**config.mk**
```make
export PLATFORM = ihp-sg13g2
export DESIGN_NAME = idct_quality_monitor
export DESIGN_NICKNAME = d
export VERILOG_FILES = /design/src/rtl/idct_quality_monitor.sv
export SDC_FILE = /design/constraint.sdc
export NUM_CORES = 2
export LEC_CHECK = 0
export ABC_AREA = 1
export BUFFER_PORTS_ARGS = -buffer_cell sg13g2_buf_2
export CORE_MARGIN = 20
export CORE_UTILIZATION = 56
export DETAILED_ROUTE_END_ITERATION = 10
export PLACE_DENSITY = 0.78
export SLEW_MARGIN = 20
export SYNTH_ARGS = -nofsm -noshare
export SYNTH_HDL_FRONTEND = slang
export SYNTH_SLANG_ARGS = --single-unit
```
**constraint.sdc**
```tcl
create_clock -name clk -period 3.4 [get_ports clk]
set_input_delay 0.68 -clock clk [delete_from_list [all_inputs] [get_ports clk]]
set_output_delay 0.68 -clock clk [all_outputs]
set_load 0.02 [all_outputs]
```
**src/rtl/idct_quality_monitor.sv**
```systemverilog
// rtl/idct_quality_monitor.sv - IDCT output framing and squared-error monitor against buffered originals
module idct_quality_monitor #(
  parameter int BitWidth = 31,
  parameter int PIX_LSB  = 17,
  parameter int FIFO_AW  = 8,
  parameter int BLK      = 64
) (
  input  logic              clk,
  input  logic              reset,
  input  logic              ref_valid,
  input  logic [7:0]        ref_pix,
  input  logic              idct_done,
  input  logic [BitWidth:0] idct_dout,
  output logic [7:0]        pix_out,
  output logic              pix_valid,
  output logic [21:0]       blk_sse,
  output logic              blk_valid,
  output logic [47:0]       tot_sse,
  output logic [23:0]       blk_count,
  output logic              err_ovf,
  output logic              err_unf,
  output logic              err_short
);

  localparam int DEPTH = 1 << FIFO_AW;
  localparam int CW    = $clog2(BLK + 1);

  typedef enum logic [1:0] {S_WAIT, S_CAP, S_HOLD} state_t;

  state_t        state, state_nx;
  logic [CW-1:0] cnt, cnt_nx;
  logic          capture, blk_last, short_evt;

  logic [7:0]         mem [DEPTH];
  logic [FIFO_AW-1:0] wr_ptr, rd_ptr;
  logic [FIFO_AW:0]   occ;
  logic               fifo_full, fifo_empty, do_push, do_pop;
  logic [7:0]         ref_head;

  logic [7:0]  pix_sat;
  logic        unused_lsbs;
  logic [7:0]  s1_ref;
  logic        s1_first, s1_last;
  logic [7:0]  abs_d;
  logic [15:0] sq_c;
  logic [15:0] s2_sq;
  logic        s2_valid, s2_first, s2_last;
  logic [21:0] blk_acc, acc_sum;

  // occupancy never exceeds DEPTH, so its MSB alone flags a full FIFO
  assign fifo_full  = occ[FIFO_AW];
  assign fifo_empty = (occ == '0);
  assign do_pop     = capture & ~fifo_empty;
  assign do_push    = ref_valid & (~fifo_full | do_pop);
  assign ref_head   = fifo_empty ? 8'd0 : mem[rd_ptr];

  // FIFO storage, no reset needed on the data array
  always_ff @(posedge clk) begin
    if (do_push) mem[wr_ptr] <= ref_pix;
  end

  // FIFO pointers, occupancy and overflow flag
  always_ff @(posedge clk) begin
    if (reset) begin
      wr_ptr  <= '0;
      rd_ptr  <= '0;
      occ     <= '0;
      err_ovf <= 1'b0;
    end else begin
      if (do_push) wr_ptr <= wr_ptr + 1'b1;
      if (do_pop)  rd_ptr <= rd_ptr + 1'b1;
      case ({do_push, do_pop})
        2'b10:   occ <= occ + 1'b1;
        2'b01:   occ <= occ - 1'b1;
        default: occ <= occ;
      endcase
      if (ref_valid && !do_push) err_ovf <= 1'b1;
    end
  end

  // capture FSM state register
  always_ff @(posedge clk) begin
    if (reset) begin
      state <= S_WAIT;
      cnt   <= '0;
    end else begin
      state <= state_nx;
      cnt   <= cnt_nx;
    end
  end

  // capture FSM: frame the done window into BLK-sample blocks (BLK >= 2)
  always_comb begin
    state_nx  = state;
    cnt_nx    = cnt;
    capture   = 1'b0;
    blk_last  = 1'b0;
    short_evt = 1'b0;
    case (state)
      S_WAIT: begin
        if (idct_done) begin
          capture  = 1'b1;
          cnt_nx   = CW'(1);
          state_nx = S_CAP;
        end
      end
      S_CAP: begin
        if (idct_done) begin
          capture = 1'b1;
          cnt_nx  = cnt + 1'b1;
          if (cnt_nx == CW'(BLK)) begin
            blk_last = 1'b1;
            state_nx = S_HOLD;
          end
        end else begin
          short_evt = 1'b1;
          cnt_nx    = '0;
          state_nx  = S_WAIT;
        end
      end
      S_HOLD: begin
        if (!idct_done) begin
          cnt_nx   = '0;
          state_nx = S_WAIT;
        end
      end
      default: begin
        cnt_nx   = '0;
        state_nx = S_WAIT;
      end
    endcase
  end

  // pixel extraction: negative clamps to 0, anything above the field clamps to 255
  always_comb begin
    pix_sat = idct_dout[PIX_LSB+7:PIX_LSB];
    if (idct_dout[BitWidth])                     pix_sat = 8'd0;
    else if (|idct_dout[BitWidth-1:PIX_LSB+8])   pix_sat = 8'd255;
  end
  assign unused_lsbs = ^idct_dout[PIX_LSB-1:0];

  // |pix - ref| squared equals the signed 9-bit difference squared
  assign abs_d   = (pix_out >= s1_ref) ? (pix_out - s1_ref) : (s1_ref - pix_out);
  assign sq_c    = {8'd0, abs_d} * {8'd0, abs_d};
  // first sample of a block restarts the accumulator, so no clear bubble is needed
  assign acc_sum = (s2_first ? 22'd0 : blk_acc) + {6'd0, s2_sq};

  // stage 1: register saturated pixel and its reference; sticky capture errors
  always_ff @(posedge clk) begin
    if (reset) begin
      pix_out   <= '0;
      pix_valid <= 1'b0;
      s1_ref    <= '0;
      s1_first  <= 1'b0;
      s1_last   <= 1'b0;
      err_unf   <= 1'b0;
      err_short <= 1'b0;
    end else begin
      pix_valid <= capture;
      s1_first  <= capture && (state == S_WAIT);
      s1_last   <= blk_last;
      if (capture) begin
        pix_out <= pix_sat;
        s1_ref  <= ref_head;
      end
      if (capture && fifo_empty) err_unf <= 1'b1;
      if (short_evt)             err_short <= 1'b1;
    end
  end

  // stage 2: register the squared error
  always_ff @(posedge clk) begin
    if (reset) begin
      s2_sq    <= '0;
      s2_valid <= 1'b0;
      s2_first <= 1'b0;
      s2_last  <= 1'b0;
    end else begin
      s2_valid <= pix_valid;
      s2_first <= s1_first;
      s2_last  <= s1_last;
      if (pix_valid) s2_sq <= sq_c;
    end
  end

  // stage 3: accumulate; a block commits to the totals only on its last sample
  always_ff @(posedge clk) begin
    if (reset) begin
      blk_acc   <= '0;
      blk_sse   <= '0;
      blk_valid <= 1'b0;
      tot_sse   <= '0;
      blk_count <= '0;
    end else begin
      blk_valid <= s2_valid & s2_last;
      if (s2_valid) blk_acc <= acc_sum;
      if (s2_valid && s2_last) begin
        blk_sse   <= acc_sum;
        blk_count <= blk_count + 1'b1;
        tot_sse   <= tot_sse + {26'd0, acc_sum};
      end
    end
  end

endmodule
```
==> results.toml <==
[worst_setup_path]
worstSetupPathType = "reg2reg"
reg2reg_depth = 40
crit_slowest_cell = "dfrbpq_2"
critPathLaunchType = "flip-flop"
worstPathMaxFanout = 4
r2r-start = "s2_first"
cp_slowest_stage_delay_ns = 0.21
cp.arrival_ns = 3.89
crit_path_end_kind = "flip-flop"
reg2reg_to = "tot_sse[21]"
ff2ff_setup_slack_ns = -0.15
cpMostUsedCell = "nand2_2"
crit_required_ns = 3.74

[routing]
drc = 0
post_drt_wl_per_cell_um = 28.2
drtIter0Drc = 7409
vias_per_cell = 6.08
ant_nets = 0
totalWireLength_um = 460000
dr.pass1.iters = 8
vias = 99400

[cts]
h-tree-depth = 6
cts_root_buf = "buf_16"
cts_tree = "built"
ctsLongestPathBuffers = 4
worstSkewPairLatency_ns = 0.47
ctsHoldBuffers = 0
clkTransAtPathRegs_ns = 0.02
numCtsBuffers = 362
cts_sinks = 2247

[place]
dp_slack_ns = -0.0719
io_buffers = 133
dpl.hpwl_um = 340000
place.gp.congestion = 0.491

[layout]
final_nets = 16300
final_common_cell = "nand2_1"
final_cell_mix = "3038 x nand2_1, 2665 x o21ai_1, 2247 x tiehi, 2235 x dfrbpq_1, 1788 x buf_1"
num-fill-cells = 16800
drive_above_1_share_pct = 5.61
area_growth_syn_to_layout_pct = 20.5
diodes = 0

[floorplanning]
fp.dieW_um = 637
initial_core_util_pct = 56.4
pin_count = 151
die_area_sq_um = 406000
taps = 0
rows = 157
die_y_um = 637
core_area_sq_um = 354000

[global_route]
top_usage_layer = "Metal2"
grt_use_total_pct = 14.0
gr-usage-metal4_pct = 0.833
grt.metal2_usage_pct = 33.9
antenna_found_initial = 4
grt_use_metal3_pct = 22.1
gr-total-overflow = 0
grt_pass1_vias = 94000
grt_pass1_wl_um = 681000
grt_max_degree = 17

[sta]
hold_violations = 0
slew_viol_final = 0
setup_violations = 11
fin_ws_ns = -0.145
hold_ws_ns = 0.264
worstMarginPinSlew_ns = 1.25
skew_ns = 0.0171
fmax_ghz = 0.282
period_share_pct = 104
drv_fanout = 1
slew_headroom_pct = 50.2
rsz0062_at_grt = "true"
setup_tns_ns = -0.723
fin_crit_ns = 3.55

[run_status]
status = "finished with violations"
violations = "max-fanout violations, negative setup slack"

[synthesis]
yosysSeqAreaShare_pct = 55.1
yosys_warnings = 1
netlist_area_sq_um = 200000
synthesis.instances = 13000
ys_ff_latch = 2247
ys_types = 39
avgSynthCellArea_sq_um = 15.4

[power]
leakagePower_uw = 8.47
power_density_nw_per_um2 = 286
peakVddDrop_v = 0.0387

[worst_hold_path]
min-delay-start = "s1_first"
holdPathStages = 1
whs_endpoint = "s2_first"
hp-class = "reg2reg"

[job]
cap_violations = 0
Yosys cell counts (all sizes together):
| master | n | area (sq um) |
|---|---|---|
| and4 | 2 | 29.0 |
| a21o | 69 | 876 |
| nor2 | 258 | 1910 |
| a22oi | 29 | 315 |
| nand3 | 484 | 4390 |
| xnor2 | 66 | 958 |
| nand2 | 3123 | 22900 |
| inv | 564 | 3130 |
| a221oi | 231 | 3350 |
| or2 | 3 | 27.2 |
| a21oi | 1135 | 10400 |
| nand3b | 9 | 114 |
| and2 | 13 | 118 |
| and3 | 20 | 254 |
| nor2b | 60 | 555 |
| nand4 | 9 | 98.0 |
| or3 | 5 | 63.5 |
| xor2 | 29 | 421 |
| nor4 | 2 | 21.8 |
| nor3 | 268 | 2450 |
| o21ai | 2665 | 24200 |
| tiehi | 1 | 7.26 |
| dfrbpq | 2247 | 110000 |
| nand2b | 279 | 2550 |
| mux2 | 7 | 127 |
| buf | 1377 | 10400 |
what timing repair did:
item / CTS / global route
resized for setup: 6 / 106
setup buffers: 46 / 98
endpoints found under the setup margin: 9 / 46
pin swaps: 16 / 74
gates cloned: 0 / 0
metal layers:
layer | share of wire, % | routed length (um)
Metal2 | 49 | 225000
Metal3 | 44 | 201000
Metal4 | 7.2 | 33000
Metal5 | 0.41 | 1880
layout make-up:
cell class                 instances  area [sq um]  share of cell area (%)
clock buffer                     401         18200                    7.56
multi-input combinational       8766         76300                    31.7
inverter                         564          3150                    1.31
tie                             2247         16300                    6.78
clock inverter                     1          5.44                 0.00226
timing repair buffer            2113         16400                    6.83
sequential                      2247        110000                    45.8
logic make-up after synthesis:
family	share of synthesized area, %
simple gates	17.8
xor+xnor	0.691
buf+inv	6.77
other cells	0.00364
flops	55.1
mux	0.0636
compound gates	19.6
state kept, by name (all words and copies together) (netlist names), 2 cells and up, named ones only:
| register | cells |
|---|---|
| cnt | 7 |
| occ | 9 |
| mem | 2048 |
| tot_sse | 48 |
| wr_ptr | 8 |
| s2_sq | 15 |
| pix_out | 8 |
| blk_acc | 22 |
| s1_ref | 8 |
| rd_ptr | 8 |
| blk_count | 24 |
| blk_sse | 22 |
| state | 2 |
worst max-delay path by stage:
| stage | startpoint | endpoint | slack (ns) | depth (start not counted) |
|---|---|---|---|---|
| 3_3_place_gp | s1_ref[2] | s2_sq[13] | 0.04 | 32 |
| 6_report | s2_first | tot_sse[21] | -0.15 | 40 |
| 4_1_cts | s2_first | tot_sse[45] | 0.003 | 37 |
| 3_5_place_dp | s2_first | tot_sse[47] | -0.07 | 37 |
| 2_1_floorplan | s2_first | tot_sse[37] | 0.16 | 43 |
| 5_1_grt | s2_first | tot_sse[39] | -0.34 | 38 |
worst max-delay path, delay by kind of cell, from the launching register on:
family,cells,cell delay (ns)
buffers and inverters,13,0.91
xor gates and xnor gates,1,0.10
DFF,1,0.21
and+or+nand+nor,22,1.89
AOI/OAI and AO/OA,4,0.32
power by group:
| part | switching [uW] | total [uW] | internal, uW |
|---|---|---|---|
| sequential | 120 | 36300 | 36200 |
| clock | 8430 | 25600 | 17100 |
| combinational | 4580 | 6860 | 2270 |
| total | 13100 | 68700 | 55600 |
through the flow:
step                      std cells  instance area [sq um]  total power, uW  utilization, %
after floorplan               15200                 216000            41000               -
after global placement        15800                 221000            42700            62.4
after detailed placement      15800                 221000            42800            62.4
after CTS                     16200                 239000            68200            67.6
after global routing          16300                 240000            70400            67.9
final                         16300                 240000            68700            67.9
No activity file was read; power rests on OpenSTA's default activity.
